**config.mk**
```make
export PLATFORM = ihp-sg13g2
export DESIGN_NAME = mem_copier
export DESIGN_NICKNAME = d
export VERILOG_FILES = /design/src/rtl/mem_copier.sv
export SDC_FILE = /design/constraint.sdc
export NUM_CORES = 1
export LEC_CHECK = 0
export BUFFER_PORTS_ARGS = -buffer_cell sg13g2_buf_4
export CORE_MARGIN = 24
export CORE_UTILIZATION = 46
export CTS_CLUSTER_SIZE = 5
export DETAILED_ROUTE_END_ITERATION = 10
export PLACE_DENSITY = 0.71
export SYNTH_ARGS = -nofsm -noshare
export SYNTH_HDL_FRONTEND = slang
export SYNTH_SLANG_ARGS = --single-unit
export TNS_END_PERCENT = 20
```
**constraint.sdc**
```tcl
create_clock -name i_clk -period 3.2 [get_ports i_clk]
set_input_delay 0.16 -clock i_clk [delete_from_list [all_inputs] [get_ports i_clk]]
set_output_delay 0.16 -clock i_clk [all_outputs]
set_load 0.01 [all_outputs]
```
**src/rtl/mem_copier.sv**
```systemverilog
// Memory-to-memory word copier on a single-port RAM with 1-cycle read latency.
// Optional MEM_COPIER_FILL_EN adds a pattern-fill mode (i_fill/i_pattern).
module mem_copier #(
  parameter int unsigned PBITS = 32,
  parameter int unsigned DBITS = 32,
  parameter int unsigned LBITS = 16
) (
  input  logic             i_clk,
  input  logic             i_reset,
  input  logic             i_start,
  input  logic [PBITS-1:0] i_src,
  input  logic [PBITS-1:0] i_dst,
  input  logic [LBITS-1:0] i_len,
`ifdef MEM_COPIER_FILL_EN
  input  logic             i_fill,
  input  logic [DBITS-1:0] i_pattern,
`endif
  output logic             o_busy,
  output logic             o_done,
  output logic             o_m_en,
  output logic             o_m_we,
  output logic [PBITS-1:0] o_m_addr,
  output logic [DBITS-1:0] o_m_wdata,
  input  logic [DBITS-1:0] i_m_rdata
);

  typedef enum logic [2:0] {
    StIdle,
    StRd,
    StCap,
    StWr,
    StFin
  } state_t;

  state_t           r_state;
  state_t           w_state_next;
  logic [PBITS-1:0] r_sa;
  logic [PBITS-1:0] r_da;
  logic [LBITS-1:0] r_cnt;
  logic [DBITS-1:0] r_hold;
  logic             w_fill_mode;
  logic             w_start_fill;

`ifdef MEM_COPIER_FILL_EN
  logic r_fill;

  assign w_fill_mode  = r_fill;
  assign w_start_fill = i_fill;

  always_ff @(posedge i_clk or posedge i_reset) begin
    if (i_reset) begin
      r_fill <= 1'b0;
    end else if (r_state == StIdle && i_start) begin
      r_fill <= i_fill;
    end
  end
`else
  assign w_fill_mode  = 1'b0;
  assign w_start_fill = 1'b0;
`endif

  always_ff @(posedge i_clk or posedge i_reset) begin
    if (i_reset) begin
      r_state <= StIdle;
    end else begin
      r_state <= w_state_next;
    end
  end

  always_comb begin
    w_state_next = r_state;
    unique case (r_state)
      StIdle: begin
        if (i_start) begin
          if (i_len == '0) begin
            w_state_next = StFin;
          end else if (w_start_fill) begin
            w_state_next = StWr;
          end else begin
            w_state_next = StRd;
          end
        end
      end
      StRd:  w_state_next = StCap;
      StCap: w_state_next = StWr;
      StWr: begin
        // r_cnt is the pre-decrement count, so 1 means this is the last word.
        if (r_cnt == LBITS'(1)) begin
          w_state_next = StFin;
        end else if (w_fill_mode) begin
          w_state_next = StWr;
        end else begin
          w_state_next = StRd;
        end
      end
      StFin:   w_state_next = StIdle;
      default: w_state_next = StIdle;
    endcase
  end

  always_ff @(posedge i_clk or posedge i_reset) begin
    if (i_reset) begin
      r_sa   <= '0;
      r_da   <= '0;
      r_cnt  <= '0;
      r_hold <= '0;
    end else begin
      unique case (r_state)
        StIdle: begin
          if (i_start) begin
            r_sa  <= i_src;
            r_da  <= i_dst;
            r_cnt <= i_len;
`ifdef MEM_COPIER_FILL_EN
            if (i_fill) begin
              r_hold <= i_pattern;
            end
`endif
          end
        end
        StCap: r_hold <= i_m_rdata;
        StWr: begin
          r_sa  <= r_sa + PBITS'(1);
          r_da  <= r_da + PBITS'(1);
          r_cnt <= r_cnt - LBITS'(1);
        end
        default: ;
      endcase
    end
  end

  // Port controls decode from registered state only, so reset clears them at once.
  always_comb begin
    o_busy    = 1'b0;
    o_done    = 1'b0;
    o_m_en    = 1'b0;
    o_m_we    = 1'b0;
    o_m_addr  = '0;
    o_m_wdata = '0;
    unique case (r_state)
      StRd: begin
        o_busy   = 1'b1;
        o_m_en   = 1'b1;
        o_m_addr = r_sa;
      end
      StCap: o_busy = 1'b1;
      StWr: begin
        o_busy    = 1'b1;
        o_m_en    = 1'b1;
        o_m_we    = 1'b1;
        o_m_addr  = r_da;
        o_m_wdata = r_hold;
      end
      StFin:   o_done = 1'b1;
      default: ;
    endcase
  end

endmodule

```
**ihp-sg13g2_excerpts/config.mk**
```make
# Some lines of ihp-sg13g2/config.mk
# A value set with ?= is a default, which the design's own settings replace.
export DONT_USE_CELLS += \
sg13g2_lgcp_1 \
sg13g2_sighold \
sg13g2_slgcp_1 \
sg13g2_dfrbp_2
export IO_PLACER_V ?= Metal2
export IO_PLACER_H ?= Metal3
export CORE_MARGIN ?= 17.5
export PLACE_DENSITY ?= 0.65
export MIN_ROUTING_LAYER    ?= Metal2
export MAX_ROUTING_LAYER    ?= Metal5
```
**ihp-sg13g2_excerpts/tech.lef**
```lef
# Some lines of ihp-sg13g2/lef/sg13g2_tech.lef
LAYER Metal2
  TYPE ROUTING ;
  DIRECTION VERTICAL ;
  PITCH 0.48 ;
  WIDTH 0.20 ;
END Metal2
LAYER Metal3
  TYPE ROUTING ;
  DIRECTION HORIZONTAL ;
  PITCH 0.42 ;
  WIDTH 0.20 ;
END Metal3
LAYER Metal4
  TYPE ROUTING ;
  DIRECTION VERTICAL ;
  PITCH 0.48 ;
  WIDTH 0.20 ;
END Metal4
LAYER Metal5
  TYPE ROUTING ;
  DIRECTION HORIZONTAL ;
  PITCH 0.42 ;
  WIDTH 0.20 ;
END Metal5
# Some lines of ihp-sg13g2/lef/sg13g2_stdcell.lef
SITE CoreSite
  CLASS CORE ;
  SIZE 0.48 BY 3.78 ;
END CoreSite
```
**ihp-sg13g2_excerpts/setRC.tcl**
```tcl
# Some lines of ihp-sg13g2/setRC.tcl
# kohm/um and pF/um, for estimates until the routed wires are extracted.
set_layer_rc -layer Metal2 -resistance 2.53519E-03 -capacitance 1.69121E-04
set_layer_rc -layer Metal3 -resistance 1.54329E-03 -capacitance 1.82832E-04
set_layer_rc -layer Metal4 -resistance 6.31424E-04 -capacitance 1.66454E-04
set_layer_rc -layer Metal5 -resistance 6.84051E-04 -capacitance 8.57431E-05
set_wire_rc -signal -resistance 2.07259E-03 -capacitance 1.73072E-04
set_wire_rc -clock -resistance 2.48603E-03 -capacitance 1.44812E-04
```
**ihp-sg13g2_excerpts/cells.lib**
```liberty
/* Excerpt of the cell library that the flow read, with its values unchanged. Cells: for some kinds
   of gate, the type with the most total area after synthesis of the first run. Some cells of the
   worst setup path after layout of the first run are included. Some of that path's arcs have their
   delay table, with only the index points near the path's slews and loads. The other tables are
   samples, cut to their first index points. Everything else is left out. */
/* ihp-sg13g2/lib/sg13g2_stdcell_typ_1p20V_25C.lib */
library (sg13g2_stdcell_typ_1p20V_25C) {
  delay_model : table_lookup;
  capacitive_load_unit (1,pf);
  leakage_power_unit : "1pW";
  time_unit : "1ns";
  voltage_unit : "1V";
  input_threshold_pct_fall : 50;
  input_threshold_pct_rise : 50;
  nom_temperature : 25;
  nom_voltage : 1.2;
  output_threshold_pct_fall : 50;
  output_threshold_pct_rise : 50;
  slew_lower_threshold_pct_fall : 20;
  slew_lower_threshold_pct_rise : 20;
  slew_upper_threshold_pct_fall : 80;
  slew_upper_threshold_pct_rise : 80;
  operating_conditions (sg13g2_stdcell_typ_1p20V_25C) {
    process : 1;
    temperature : 25;
    voltage : 1.2;
  }
  power_lut_template (POWER_7x7ds1) {
    variable_1 : input_transition_time;
    variable_2 : total_output_net_capacitance;
  }
  lu_table_template (TIMING_DELAY_7x7ds1) {
    variable_1 : input_net_transition;
    variable_2 : total_output_net_capacitance;
  }
  power_lut_template (passive_POWER_7x1ds1) {
    variable_1 : input_transition_time;
  }
  cell (sg13g2_a21oi_1) {
    area : 9.072;
    cell_leakage_power : 114.477;
    pin (Y) {
      direction : "output";
      function : "!((A1*A2)+B1)";
      max_capacitance : 0.3;
    }
    pin (A1) {
      direction : "input";
      capacitance : 0.00301392;
    }
    pin (A2) {
      direction : "input";
      capacitance : 0.00304949;
    }
    pin (B1) {
      direction : "input";
      capacitance : 0.00287829;
    }
  }
  cell (sg13g2_and2_1) {
    area : 9.072;
    pin (X) {
      direction : "output";
      function : "(A*B)";
      max_capacitance : 0.3;
      timing () {
        related_pin : "B";
        timing_sense : positive_unate;
        timing_type : combinational;
        cell_rise (TIMING_DELAY_7x7ds1) {
          index_1 ("0.0966, 0.174, 0.3294");
          index_2 ("0.001, 0.0234");
          values ( \
            "0.101782, 0.171414", \
            "0.12286, 0.19369", \
            "0.153264, 0.226618" \
          );
        }
      }
    }
    pin (A) {
      direction : "input";
      capacitance : 0.00254256;
    }
    pin (B) {
      direction : "input";
      capacitance : 0.00253612;
    }
  }
  cell (sg13g2_buf_1) {
    area : 7.2576;
    pin (X) {
      direction : "output";
      function : "A";
      max_capacitance : 0.3;
      timing () {
        related_pin : "A";
        timing_sense : positive_unate;
        timing_type : combinational;
        cell_rise (TIMING_DELAY_7x7ds1) {
          index_1 ("0.0186, 0.0966, 0.174");
          index_2 ("0.0234, 0.039, 0.0648");
          values ( \
            "0.115315, 0.158891, 0.230819", \
            "0.149228, 0.192875, 0.26469", \
            "0.170779, 0.214343, 0.286279" \
          );
        }
      }
    }
    pin (A) {
      direction : "input";
      capacitance : 0.00226339;
    }
  }
  cell (sg13g2_buf_4) {
    area : 14.5152;
    pin (X) {
      direction : "output";
      function : "A";
      max_capacitance : 1.2;
      timing () {
        related_pin : "A";
        timing_sense : positive_unate;
        timing_type : combinational;
        cell_rise (TIMING_DELAY_7x7ds1) {
          index_1 ("0.0186, 0.0966");
          index_2 ("0.001, 0.0936");
          values ( \
            "0.0708627, 0.146472", \
            "0.112562, 0.189354" \
          );
        }
      }
    }
    pin (A) {
      direction : "input";
      capacitance : 0.00370215;
    }
  }
  cell (sg13g2_dfrbpq_1) {
    area : 48.9888;
    cell_leakage_power : 510.516;
    pin (Q) {
      direction : "output";
      function : "IQ";
      max_capacitance : 0.3;
      timing () {
        related_pin : "CLK";
        timing_sense : non_unate;
        timing_type : rising_edge;
        cell_rise (TIMING_DELAY_7x7ds1) {
          index_1 ("0.0186, 0.0966, 0.174");
          index_2 ("0.0234, 0.039");
          values ( \
            "0.221556, 0.264872", \
            "0.259702, 0.303134", \
            "0.28525, 0.328671" \
          );
        }
      }
    }
    pin (CLK) {
      direction : "input";
      capacitance : 0.00276968;
      internal_power () {
        rise_power (passive_POWER_7x1ds1) {
          index_1 ("0.0186, 0.0966, 0.174");
          values ( \
            "0.0110468, 0.0106605, 0.0106869" \
          );
        }
      }
    }
    pin (D) {
      direction : "input";
      capacitance : 0.00141962;
    }
    pin (RESET_B) {
      direction : "input";
      capacitance : 0.00508666;
    }
    ff (IQ,IQN) {
      clear : "RESET_B'";
      clocked_on : "CLK";
      next_state : "D";
    }
  }
  cell (sg13g2_inv_1) {
    area : 5.4432;
    pin (Y) {
      direction : "output";
      function : "!(A)";
      max_capacitance : 0.3;
      timing () {
        related_pin : "A";
        timing_sense : negative_unate;
        timing_type : combinational;
        cell_rise (TIMING_DELAY_7x7ds1) {
          index_1 ("0.3294, 0.6408");
          index_2 ("0.001, 0.0234");
          values ( \
            "0.06145, 0.213087", \
            "0.0755205, 0.288689" \
          );
        }
      }
    }
    pin (A) {
      direction : "input";
      capacitance : 0.00286745;
    }
  }
  cell (sg13g2_mux2_1) {
    area : 18.144;
    cell_leakage_power : 246.339;
    pin (X) {
      direction : "output";
      function : "(!S*A0)+(S*A1)";
      max_capacitance : 0.3;
      internal_power () {
        related_pin : "S";
        rise_power (POWER_7x7ds1) {
          index_1 ("0.0186, 0.0966");
          index_2 ("0.001, 0.0234, 0.039");
          values ( \
            "0.00907677, 0.00945737, 0.00948487", \
            "0.00898543, 0.00934673, 0.00940513" \
          );
        }
      }
    }
    pin (A0) {
      direction : "input";
      capacitance : 0.00278055;
    }
    pin (A1) {
      direction : "input";
      capacitance : 0.00288461;
    }
    pin (S) {
      direction : "input";
      capacitance : 0.00505031;
    }
  }
  cell (sg13g2_nand2_1) {
    area : 7.2576;
    cell_leakage_power : 81.2456;
    pin (Y) {
      direction : "output";
      function : "!(A*B)";
      max_capacitance : 0.3;
    }
    pin (A) {
      direction : "input";
      capacitance : 0.00288593;
    }
    pin (B) {
      direction : "input";
      capacitance : 0.00297812;
    }
  }
  cell (sg13g2_nand3b_1) {
    area : 12.7008;
    pin (Y) {
      direction : "output";
      function : "!(!A_N*B*C)";
      max_capacitance : 0.3;
      timing () {
        related_pin : "C";
        timing_sense : negative_unate;
        timing_type : combinational;
        cell_fall (TIMING_DELAY_7x7ds1) {
          index_1 ("0.0966, 0.174");
          index_2 ("0.0234, 0.039, 0.0648");
          values ( \
            "0.226951, 0.320666, 0.475036", \
            "0.253028, 0.347963, 0.502714" \
          );
        }
      }
    }
    pin (A_N) {
      direction : "input";
      capacitance : 0.00222256;
    }
    pin (B) {
      direction : "input";
      capacitance : 0.00297309;
    }
    pin (C) {
      direction : "input";
      capacitance : 0.00298984;
    }
  }
}
```
=== Cells and area after synthesis of the first run, for the excerpt's cell types ===
{| class="wikitable"
|+ Instances and area
! cell !! number !! total area (um^2)
|-
| dfrbpq_1 || 115 || 5,633.7
|-
| mux2_1 || 38 || 689.5
|-
| nand2_1 || 79 || 573.4
|-
| a21oi_1 || 58 || 526.2
|-
| buf_1 || 54 || 391.9
|-
| and2_1 || 43 || 390.1
|-
| inv_1 || 44 || 239.5
|-
| nand3b_1 || 4 || 50.8
|-
| types not in the excerpt (22) || 382 || 3,872.8
|-
| total || 817 || 12,367.8
|}

=== Slew, load and delay along the final worst setup path of the first run ===
Extracted parasitics: loads include the wires, and delays are computed at the effective capacitance, not at the whole load.

* Path kind: reg-to-output
* Clock arrival at the launching flip-flop: 0.3594 ns

{| class="wikitable"
|+ Arcs
! cell !! pins !! edge in and out !! input wire delay (ns) !! input transition (ns) !! load (pF) !! arc delay (ns) !! output arrival (ns)
|-
| dfrbpq_1 || CLK->Q || rise->rise || 0.0000 || 0.0226 || 0.0272 || 0.2340 || 0.5934
|-
| nand3b_1 || C->Y || rise->fall || 0.0004 || 0.1163 || 0.0440 || 0.3573 || 0.9510
|-
| inv_1 || A->Y || fall->rise || 0.0005 || 0.3777 || 0.0064 || 0.1025 || 1.0540
|-
| buf_1 || A->X || rise->rise || 0.0000 || 0.0907 || 0.0412 || 0.1958 || 1.2498
|-
| buf_1 || A->X || rise->rise || 0.0007 || 0.1727 || 0.0341 || 0.2002 || 1.4507
|-
| buf_1 || A->X || rise->rise || 0.0005 || 0.1452 || 0.0345 || 0.1936 || 1.6448
|-
| buf_1 || A->X || rise->rise || 0.0006 || 0.1465 || 0.0356 || 0.1968 || 1.8421
|-
| and2_1 || B->X || rise->rise || 0.0006 || 0.1508 || 0.0088 || 0.1410 || 1.9837
|-
| buf_4 || A->X || rise->rise || 0.0001 || 0.0496 || 0.0195 || 0.1025 || 2.0863
|}

* Data arrival time: 2.0869 ns
* Data required time: 3.0400 ns
* Setup slack: 0.9531 ns

==> impl_summary.log, run 1 <==
INFO  metric cts_hold_repair.buffers = 84
INFO  metric synth_seq_area_share = 45.6%
INFO  metric post-route-cell-area = 0.0180 mm²
INFO  metric total_leakage_power = 657 nW
INFO  metric grt_max_degree = 17
INFO  metric setup.worst_path.end_class = primary output
INFO  metric final_nets = 1,265
INFO  metric vias_in_the_first_global_route = 7,306
INFO  metric crit_arrival = 2.09 ns
INFO  metric cp.required = 3.04 ns
INFO  metric max_freq = 0.445 GHz
INFO  metric routed_via_density = 5.92
INFO  metric gr-total-overflow = 0
INFO  metric critPathKind = flip-flop to primary output
INFO  metric numCtsBuffers = 49
INFO  metric critical_path_peak_fanout = 8
INFO  metric cell_internal_pwr = 5.67 mW
INFO  metric timing.final.setup_violations = 0
INFO  metric timing.final.hold_violations = 0
INFO  metric cts_setup_buffers = 0
INFO  metric clock_power_share = 26.2%
INFO  metric layout_commonest_cell = buf_4
INFO  metric fanout_violations = 1
INFO  metric drt_first_pass_iters = 5
INFO  metric max_slew.worst_pin.slew = 0.420 ns
INFO  metric row_count = 42
INFO  metric antenna_left = 0
INFO  metric insertion_delay = 0.37 ns
INFO  metric area_of_the_die = 0.0449 mm²
INFO  metric gp_routability_congestion = 0.542
INFO  metric clock-skew-final = 0.00785 ns
INFO  metric hpwl = 24,100 µm
INFO  metric floorplan_core_area = 0.0260 mm²
INFO  metric clk_pin_slew = 0.02 ns
INFO  metric timing.max_slew.rel_slack = 83.3%
INFO  metric net_load_switching_power = 2.24 mW
INFO  metric routed_wire_length_per_instance = 27.5 µm
INFO  metric netlist-cell-type-count = 30
INFO  metric fraction_of_layout_cells_with_a_size_suffix_above_1 = 20.2%
INFO  metric number_of_max_slew_violations_in_the_final_report = 0
INFO  metric cts.sinks = 115
INFO  metric irDropWorstVdd = 7320 µV
INFO  metric yosys.area.top_type = dfrbpq_1
INFO  metric run_status = finished, violations left
INFO  metric tap_cells = 0
INFO  metric tritoncts_clock_tree = built
INFO  metric drt_first_iter_violations = 420
INFO  metric min_path_type = input pin to flip-flop
INFO  metric die_width = 212 µm
INFO  metric syn-instance-count = 817
INFO  metric power.share.sequential = 41.2%
INFO  metric wire_length_of_the_first_global_routing_pass = 49,400 µm
INFO  metric min_period = 2.25 ns
INFO  metric grtUsageTotal = 9.50%
INFO  metric drc = 0
INFO  metric cells_resized_by_post_cts_repair = 0
INFO  metric synth_area = 0.0124 mm²
INFO  metric buffer_ports.inserted = 182
INFO  metric boundaryPins = 183
INFO  metric violations = fanout limit
INFO  metric root_buffer = buf_8
INFO  metric power_switching_share = 28.3%
INFO  metric yosys.area.top_type_share = 45.6%
INFO  metric critical_path.startpoint_type = flip-flop
INFO  metric dpl-instance-area = 0.0150 mm²
INFO  metric antenna-diode-count = 0
INFO  metric drt-total-wl = 31,900 µm
INFO  metric grt_antenna_before_repair = 0
INFO  metric final.setup.tns = 0 ns
INFO  metric postSynthNetCount = 932
INFO  metric most-common-layout-cells = 182 x buf_4, 115 x dfrbpq_1, 86 x dlygate4sd3_1, 83 x buf_1, 79 x nand2_1
INFO  metric warnings_from_yosys = 1
INFO  metric avgSynthCellArea = 15.1 µm²
INFO  metric floorplan.initialDensity = 47.6%
INFO  metric die_h = 212 µm
INFO  metric power.density = 439 mW/mm²
INFO  metric combPwrFrac = 32.6%
INFO  metric unrepaired_setup_endpoints_after_global_routing = no
INFO  metric netlist_top_cells_area = dfrbpq_1 46%, mux2_1 5.6%, nand2_1 4.6%
INFO  metric final_worst_path_cycle_share = 70.2%
INFO  metric cts-root-to-sink-buffers = 3
INFO  metric dr_total_vias = 6,873
INFO  metric yosys_register_bits = 115
INFO  metric n_fill_cell = 1,250
INFO  metric area.growth.synth_to_final = 45.6%
INFO  metric max_cap_violations = 0
INFO  metric cts_max_level = 5
-- synth_stat cells --
library cell / n
and4_1: 10
nand4_1: 24
inv_1: 44
nor4_2: 3
a21oi_1: 58
dfrbpq_1: 115
and2_1: 43
a21o_1: 8
or3_1: 7
o21ai_1: 35
a22oi_1: 25
buf_2: 11
nand2b_1: 41
buf_1: 54
nor2_1: 63
nand3_1: 46
xor2_1: 2
mux2_1: 38
xnor2_1: 3
or4_1: 1
nor3_1: 26
or2_1: 12
a221oi_1: 23
buf_8: 4
nor2b_1: 11
nand2_1: 79
nand3b_1: 4
and3_1: 12
nor4_1: 14
nor2_2: 1
-- routing by layer --
metal	track usage, %	vias up	routed length, µm
Metal5	0	-	0
Metal4	0	0	549
Metal3	14.9	109	14000
Metal2	24.1	3144	17300
Metal1	-	3620	-
-- layout make-up --
type / count / area, µm² / share of cell area (%)
clock buffer: 49 / 1500 / 8.35
inverter: 44 / 240 / 1.33
multi-input combinational: 589 / 5910 / 32.8
clock inverter: 13 / 70.8 / 0.393
sequential: 115 / 5630 / 31.3
timing repair buffer: 351 / 4650 / 25.8
-- path summary, 6_finish.rpt --
path	from	endpoint	slack [ns]	cells past startpoint
worst min register to register	r_cnt[2]	r_cnt[2]	0.31	2
min in group asynchronous	i_reset	r_hold[15]	0.11	2
worst max register to register	r_state[0]	r_cnt[8]	1.33	9
worst min-delay path	i_src[31]	r_sa[31]	0.03	3
worst max-delay path	r_state[0]	o_m_wdata[0]	0.95	8
max in group asynchronous	i_reset	r_sa[4]	2.14	6
-- through the flow --
step,hold WS [ns],setup slack (ns),cells,power (mW),util (%)
2_1_floorplan,0.256,0.860,817,4.69,-
3_3_place_gp,0.298,1.37,1013,5.74,57.8
3_5_place_dp,0.303,1.39,1013,5.78,57.8
4_1_cts,0.00000447,0.989,1159,7.94,69.2
5_1_grt,0.000541,0.755,1161,8.35,69.3
6_report,0.0262,0.953,1161,7.91,69.3
-- sequential cells by signal (all words and copies together), names as in the netlist --
signal	flops
r_sa	32
r_cnt	16
r_state	3
r_hold	32
r_da	32
-- power by group through the flow --
stage	Combinational [mW]	Sequential [mW]	Clock, mW
after floorplan	1.59	3.10	0
after global routing	2.86	3.32	2.17
after detailed placement	2.52	3.26	0
after global placement	2.48	3.26	0
after CTS	2.59	3.25	2.09
final	2.57	3.26	2.08
-- cell families (layout without fill, tap and decap cells) --
| group | Yosys count | in the layout | share of synthesized area, % |
|---|---|---|---|
| DFF | 115 | 115 | 45.6 |
| and+or+nand+nor | 397 | 397 | 29.1 |
| xor gates and xnor gates | 5 | 5 | 0.587 |
| muxes | 38 | 38 | 5.57 |
| buffers and inverters | 113 | 457 | 6.68 |
| AOI/OAI and AO/OA | 149 | 149 | 12.5 |
-- critical path, cell delays in order, from the launching register on --
cell and delay, ns:
dfrbpq_1 0.23, nand3b_1 0.36, inv_1 0.10, buf_1 0.20, buf_1 0.20, buf_1 0.19, buf_1 0.20, and2_1 0.14
buf_4 0.10
(Power assumes the default switching activity.)
==> run 2: changes to the inputs <==
- ABC_AREA: default -> 1
- clock period: 3.2 -> 2.2 ns (I/O delays scaled with it)
==> run 2 against run 1 <==
The run ends with fanout limit, setup timing unresolved. Clock skew up 0.0014 ns. Clock power increased by 46%. Count of clock-buffer cells in the layout is the same. First-iteration DRC count rose by 9.0%. Hold slack worse by 0.0050 ns. Power grew 52%. Largest cell class is now flip-flops and latches. Sequential power is 44% higher. Combinational power is 67% higher. Wire length grew 4.3%. Critical endpoint is now r_da[26].
==> impl_summary.log, run 2 <==
INFO  metric critical_path_peak_fanout = 3
INFO  metric clk_pin_slew = 0.02 ns
INFO  metric max_slew.worst_pin.slew = 0.369 ns
INFO  metric drc = 0
INFO  metric buffer_ports.inserted = 182
INFO  metric syn-instance-count = 900
INFO  metric routed_wire_length_per_instance = 24.5 µm
INFO  metric final_worst_path_cycle_share = 105%
INFO  metric numCtsBuffers = 49
INFO  metric timing.final.hold_violations = 0
INFO  metric dr_total_vias = 7,632
INFO  metric area_of_the_die = 0.0442 mm²
INFO  metric netlist-cell-type-count = 27
INFO  metric grtUsageTotal = 9.99%
INFO  metric synth.most_common_cell = nand2_1
INFO  metric power.share.sequential = 39.1%
INFO  metric max_freq = 0.433 GHz
INFO  metric irDropWorstVdd = 14,100 µV
INFO  metric setup.worst_path.end_class = flip-flop
INFO  metric drt_first_pass_iters = 5
INFO  metric netlist_top_cells_area = dfrbpq_1 47%, nand2_1 9.1%, o21ai_1 8.8%
INFO  metric area.growth.synth_to_final = 56.0%
INFO  metric final_core_util = 73.5%
INFO  metric fanout_violations = 1
INFO  metric metal2_usage = 24.0%
INFO  metric tritoncts_clock_tree = built
INFO  metric insertion_delay = 0.37 ns
INFO  metric gp_routability_congestion = 0.541
INFO  metric post-place-cells = 1,136
INFO  metric vias_in_the_first_global_route = 7,862
INFO  metric combPwrFrac = 35.6%
INFO  metric setup.reg_to_reg.worst_slack = -0.11 ns
INFO  metric crit_arrival = 2.55 ns
INFO  metric min_path_type = input pin to flip-flop
INFO  metric gr-total-overflow = 0
INFO  metric routed_via_density = 5.63
INFO  metric cp.required = 2.44 ns
INFO  metric boundaryPins = 183
INFO  metric critPathKind = flip-flop to flip-flop
INFO  metric cts_max_level = 5
INFO  metric grt_antenna_before_repair = 0
INFO  metric layout_commonest_cell = buf_4
INFO  metric timing.final.setup_violations = 12
INFO  metric grt_max_degree = 17
INFO  metric tap_cells = 0
INFO  metric timing.max_slew.rel_slack = 85.3%
INFO  metric drt_first_iter_violations = 458
INFO  metric warnings_from_yosys = 1
INFO  metric stdcell_count = 1,355
INFO  metric min_period = 2.31 ns
INFO  metric power.density = 638 mW/mm²
INFO  metric root_buffer = buf_8
INFO  metric number_of_max_slew_violations_in_the_final_report = 0
INFO  metric clock-skew-final = 0.00928 ns
INFO  metric clock_power_share = 25.3%
INFO  metric die_width = 210 µm
INFO  metric die_h = 210 µm
INFO  metric globalRoute.busiestLayer = Metal2
INFO  metric critical_path.startpoint_type = flip-flop
INFO  metric net_load_switching_power = 3.71 mW
INFO  metric unrepaired_setup_endpoints_after_global_routing = yes
INFO  metric ys.flop_type = dfrbpq_1
INFO  metric floorplan_core_area = 0.0257 mm²
INFO  metric reg.largest.list = r_da x32, r_hold x32, r_sa x32
INFO  metric power_switching_share = 30.8%
INFO  metric yosys.area.top_type = dfrbpq_1
INFO  metric hpwl = 23,500 µm
INFO  metric global_route.usage.metal4 = 0.591%
INFO  metric total_leakage_power = 610 nW
INFO  metric max_cap_violations = 0
INFO  metric row_count = 42
INFO  metric synth.top_cells.by_count = 152 x nand2_1, 133 x inv_1, 117 x o21ai_1
INFO  metric drt-total-wl = 33,300 µm
INFO  metric cts-root-to-sink-buffers = 3
INFO  metric floorplan.initialDensity = 47.1%
INFO  metric final_nets = 1,459
INFO  metric fraction_of_layout_cells_with_a_size_suffix_above_1 = 20.9%
INFO  metric layout_setup_ws = -0.110 ns
INFO  metric cell_internal_pwr = 8.32 mW
INFO  metric yosys_register_bits = 115
INFO  metric antenna_left = 0
INFO  metric post-route-cell-area = 0.0189 mm²
INFO  metric avgSynthCellArea = 13.4 µm²
INFO  metric wire_length_of_the_first_global_routing_pass = 51,700 µm
INFO  metric grt_use_metal3 = 16.2%
INFO  metric run_status = finished, violations left
INFO  metric postSynthNetCount = 1,015
INFO  metric yosys.area.top_type_share = 46.6%
INFO  metric synth_seq_area_share = 46.6%
INFO  metric dpl-instance-area = 0.0151 mm²
INFO  metric antenna-diode-count = 0
INFO  metric most-common-layout-cells = 184 x buf_4, 147 x nand2_1, 144 x inv_1, 140 x buf_1, 117 x o21ai_1
INFO  metric cts.sinks = 115
INFO  metric violations = fanout limit, setup timing
INFO  metric synth_area = 0.0121 mm²
-- run 2: cell count changes in the layout (fill, tap and decap cells not counted), sizes merged, moves of 41 or more --
cell	change
inv	+90
buf	+79
nand2	+76
o21ai	+82
nor2	+41
and2	-41
-- run 2: final cells by class --
type	instances	area [µm²]
Inverter	134	735
Clock inverter	13	70.8
Timing Repair Buffer	442	5500
Multi-Input combinational cell	602	5420
Clock buffer	49	1500
Fill cell	1115	6810
Sequential cell	115	5640
-- run 2: worst max-delay path, stage by stage (launching register included) --
cell,delay (ns)
dfrbpq_2,0.19
nand2_2,0.06
nor2_2,0.08
nand2_2,0.07
nor2_2,0.08
nand3_1,0.09
buf_4,0.11
nor2_2,0.08
nand2_2,0.06
buf_1,0.08
nor2_2,0.07
nand3_1,0.12
nor3_2,0.10
nand4_1,0.16
nor2_2,0.11
buf_2,0.11
nand2_2,0.05
nor2_2,0.07
nand3_1,0.11
nor2_2,0.10
nand2_2,0.07
o21ai_1,0.10
nor2_1,0.05
nor2_1,0.06
-- run 2: kinds of logic after synthesis --
kind of cell              count (synthesis)  synth area share (%)
muxes                                     1                 0.150
DFF                                     115                  46.6
xor gates and xnor gates                 16                  1.92
and+or+nand+nor                         357                  23.9
buffers and inverters                   183                  9.05
AOI/OAI and AO/OA                       228                  18.4
-- run 2: repair_timing --
action / CTS / global route
setup buffers: 61 / 11
hold endpoints to repair: 96 / 2
setup endpoints to repair: 17 / 25
hold buffers: 96 / 2
resized for setup: 12 / 17
pin swaps: 15 / 21
-- run 2: per-layer routing --
metal   part of all wire, %  routed length [µm]
Metal2                   50               16700
Metal3                   45               15000
Metal5                 0.19                  62
Metal4                  4.6                1540
-- run 2: power groups by stage --
stage | clock (mW) | sequential [mW] | combinational [mW]
2_1_floorplan | 0 | 4.59 | 2.35
3_3_place_gp | 0 | 4.68 | 3.92
3_5_place_dp | 0 | 4.70 | 3.96
4_1_cts | 3.05 | 4.69 | 4.23
5_1_grt | 3.18 | 4.78 | 4.78
6_report | 3.04 | 4.71 | 4.28
-- run 2: final timing paths --
check,from,endpoint,cells after the start
worst max-delay path,r_da[1],r_da[26],23
worst min-delay path,i_len[7],r_cnt[7],3
worst max register to register,r_da[1],r_da[26],23
worst min register to register,r_hold[16],r_hold[16],2
max in group asynchronous,i_reset,r_cnt[5],6
min in group asynchronous,i_reset,r_da[14],3
-- run 2: stage by stage --
step | total power, mW | setup slack, ns | hold WS, ns | setup TNS, ns
floorplan | 6.95 | 0.0435 | 0.209 | 0
global placement | 8.60 | -0.109 | 0.276 | -0.250
detailed placement | 8.66 | -0.267 | 0.276 | -1.61
CTS | 12.0 | -0.0303 | 0.000790 | -0.0831
global route | 12.7 | -0.327 | 0.00412 | -3.91
finish | 12.0 | -0.110 | 0.0212 | -0.810
==> run 3: changes to the inputs <==
- CORE_ASPECT_RATIO: default -> 1.2
- SKIP_CTS_REPAIR_TIMING: default -> 1
==> run 3 against run 2 <==
The run ends with hold timing, fanout limit, setup timing unresolved. Wire length down 1.6%. Hold slack worse by 0.032 ns. Die area increased by 0.14%. Count of clock-buffer cells in the layout did not move. Sequential power barely moved. Clock skew is 0.0026 ns higher. Highest routed layer unchanged. Critical endpoint is now r_da[31]. Flip-flop and latch count unchanged. Critical path depth decreased by 2.
==> impl_summary.log, run 3 (same netlist as run 2, synthesis figures left out) <==
INFO  metric setup.worst_path.start = r_da[0]
INFO  metric critical_path.n_buffers_inverters = 1
INFO  metric timing.max_slew.rel_slack = 87.6%
INFO  metric clk_pin_slew = 0.02 ns
INFO  metric most-common-layout-cells = 183 x buf_4, 148 x nand2_1, 144 x inv_1, 117 x o21ai_1, 116 x buf_1
INFO  metric cts.sinks = 115
INFO  metric post-route-cell-area = 0.0184 mm²
INFO  metric drt_first_iter_violations = 466
INFO  metric cell_internal_pwr = 8.26 mW
INFO  metric cts-root-to-sink-buffers = 3
INFO  metric grt_antenna_before_repair = 0
INFO  metric timing.rr.start = r_da[0]
INFO  metric combPwrFrac = 35.0%
INFO  metric floorplan.initialDensity = 47.0%
INFO  metric holdPathStages = 3
INFO  metric reg.largest.list = r_da x32, r_hold x32, r_sa x32
INFO  metric floorplan_core_area = 0.0257 mm²
INFO  metric critical_path.top_delay_family = simple AND/OR/NAND/NOR gates
INFO  metric layout_setup_ws = -0.0916 ns
INFO  metric cp_common_cell = nor2_2
INFO  metric min_path_type = input pin to flip-flop
INFO  metric cts_max_level = 5
INFO  metric max_freq = 0.436 GHz
INFO  metric power_switching_share = 30.6%
INFO  metric gr-total-overflow = 0
INFO  metric grtUsageTotal = 9.21%
INFO  metric hpwl = 24,600 µm
INFO  metric r2r_cells = 21
INFO  metric numCtsBuffers = 49
INFO  metric fraction_of_layout_cells_with_a_size_suffix_above_1 = 20.6%
INFO  metric max_cap_violations = 0
INFO  metric post-place-cells = 1,149
INFO  metric timing.final.hold_violations = 2
INFO  metric wire_length_of_the_first_global_routing_pass = 47,600 µm
INFO  metric max_slew.worst_pin.slew = 0.311 ns
INFO  metric boundaryPins = 183
INFO  metric pre_cts_ws = -0.0440 ns
INFO  metric critPathKind = flip-flop to flip-flop
INFO  metric tap_cells = 0
INFO  metric power.density = 645 mW/mm²
INFO  metric buffer_ports.inserted = 182
INFO  metric drt-total-wl = 32,700 µm
INFO  metric tritoncts_clock_tree = built
INFO  metric n_fill_cell = 1,204
INFO  metric area_of_combinational_cells_with_multiple_inputs = 0.00541 mm²
INFO  metric totalPowerFinal = 11.9 mW
INFO  metric crit_arrival = 2.53 ns
INFO  metric setup.reg_to_reg.worst_slack = -0.09 ns
INFO  metric run_status = finished, violations left
INFO  metric timing.hold.worst.start = i_src[29]
INFO  metric critical_path_peak_fanout = 3
INFO  metric dpl-instance-area = 0.0152 mm²
INFO  metric stdcell_count = 1,313
INFO  metric root_buffer = buf_8
INFO  metric dr_total_vias = 7,446
INFO  metric timing.final.setup_violations = 6
INFO  metric antenna-diode-count = 0
INFO  metric routed_via_density = 5.67
INFO  metric grt_max_degree = 17
INFO  metric drt_first_pass_iters = 4
INFO  metric slowest_stage = dfrbpq_1
INFO  metric cp.required = 2.44 ns
INFO  metric path_depth = 21
INFO  metric vias_in_the_first_global_route = 7,178
INFO  metric row_count = 46
INFO  metric insertion_delay = 0.36 ns
INFO  metric total_leakage_power = 616 nW
INFO  metric drc = 0
INFO  metric area_of_the_die = 0.0442 mm²
INFO  metric net_load_switching_power = 3.63 mW
INFO  metric fanout_violations = 1
INFO  metric layout_commonest_cell = buf_4
INFO  metric gp_routability_congestion = 0.566
INFO  metric crit_path_cell_trace = nand2_2, nor2_2, nand2_2, nor2_2, nand3_1, nor2_2, nand2_2, nor2_2, nand3_1, nor3_2, nand4_1, nor2_2, nand4_1, buf_4, nor3_2, nand2_2, nor2b_2, nor2b_1, nand2_1, nand2_1, nand2_1
INFO  metric power.share.sequential = 39.7%
INFO  metric finalHoldWorstSlack = -0.0112 ns
INFO  metric unrepaired_setup_endpoints_after_global_routing = yes
INFO  metric violations = hold timing, fanout limit, setup timing
INFO  metric min_period = 2.29 ns
INFO  metric seq_area = 0.00564 mm²
INFO  metric die_width = 196 µm
INFO  metric slowest_delay = 0.19 ns
INFO  metric antenna_left = 0
INFO  metric final_nets = 1,417
INFO  metric number_of_max_slew_violations_in_the_final_report = 0
INFO  metric irDropWorstVdd = 22,600 µV
INFO  metric routed_wire_length_per_instance = 24.9 µm
INFO  metric clock_power_share = 25.3%
INFO  metric final_worst_path_cycle_share = 104%
INFO  metric area.growth.synth_to_final = 52.5%
INFO  metric setup.worst_path.end_class = flip-flop
INFO  metric die_h = 226 µm
INFO  metric clock-skew-final = 0.0118 ns
INFO  metric critical_path.startpoint_type = flip-flop
==> run 3: final timing paths <==
kind,end
setup / recovery,r_da[31]
setup reg to reg,r_da[31]
max in group asynchronous,r_hold[19]
hold / removal,r_sa[29]
min in group asynchronous,r_cnt[11]
hold reg to reg,r_hold[7]
==> run 3: per-layer routing <==
layer | routed length (µm) | vias up | GRT usage, %
Metal1 | - | 3858 | -
Metal5 | 40 | - | 0
Metal3 | 14500 | 218 | 15.0
Metal2 | 16900 | 3366 | 22.5
Metal4 | 1360 | 4 | 0.199
==> run 3: worst reg2reg max path, stage by stage, from the launching register on <==
cell and delay (ns):
dfrbpq_1 0.19, nand2_2 0.07, nor2_2 0.09, nand2_2 0.07, nor2_2 0.07, nand3_1 0.15
nor2_2 0.11, nand2_2 0.07, nor2_2 0.08, nand3_1 0.12, nor3_2 0.15, nand4_1 0.19
nor2_2 0.12, nand4_1 0.14, buf_4 0.12, nor3_2 0.14, nand2_2 0.09, nor2b_2 0.05
nor2b_1 0.04, nand2_1 0.03, nand2_1 0.05, nand2_1 0.04
==> run 3: cell type report <==
type                       instances  share of cell area [%]
clock buffer                      49                    8.15
clock inverter                    13                   0.384
inverter                         134                    3.98
multi-input combinational        602                    29.3
sequential                       115                    30.5
timing repair buffer             400                    27.6
==> run 3: through the flow <==
step	utilization, %	setup TNS (ns)
6_report	71.8	-0.413
5_1_grt	71.8	-3.85
4_1_cts	65.3	-0.400
3_5_place_dp	59.2	-0.0768
3_3_place_gp	59.2	0
2_1_floorplan	-	0
==> run 3: power groups by stage <==
stage | Combinational, mW | Clock (mW) | Sequential, mW
6_report | 4.16 | 3.01 | 4.72
2_1_floorplan | 2.35 | 0 | 4.59
4_1_cts | 3.99 | 3.04 | 4.70
3_3_place_gp | 3.92 | 0 | 4.70
5_1_grt | 4.63 | 3.15 | 4.80
3_5_place_dp | 3.95 | 0 | 4.72
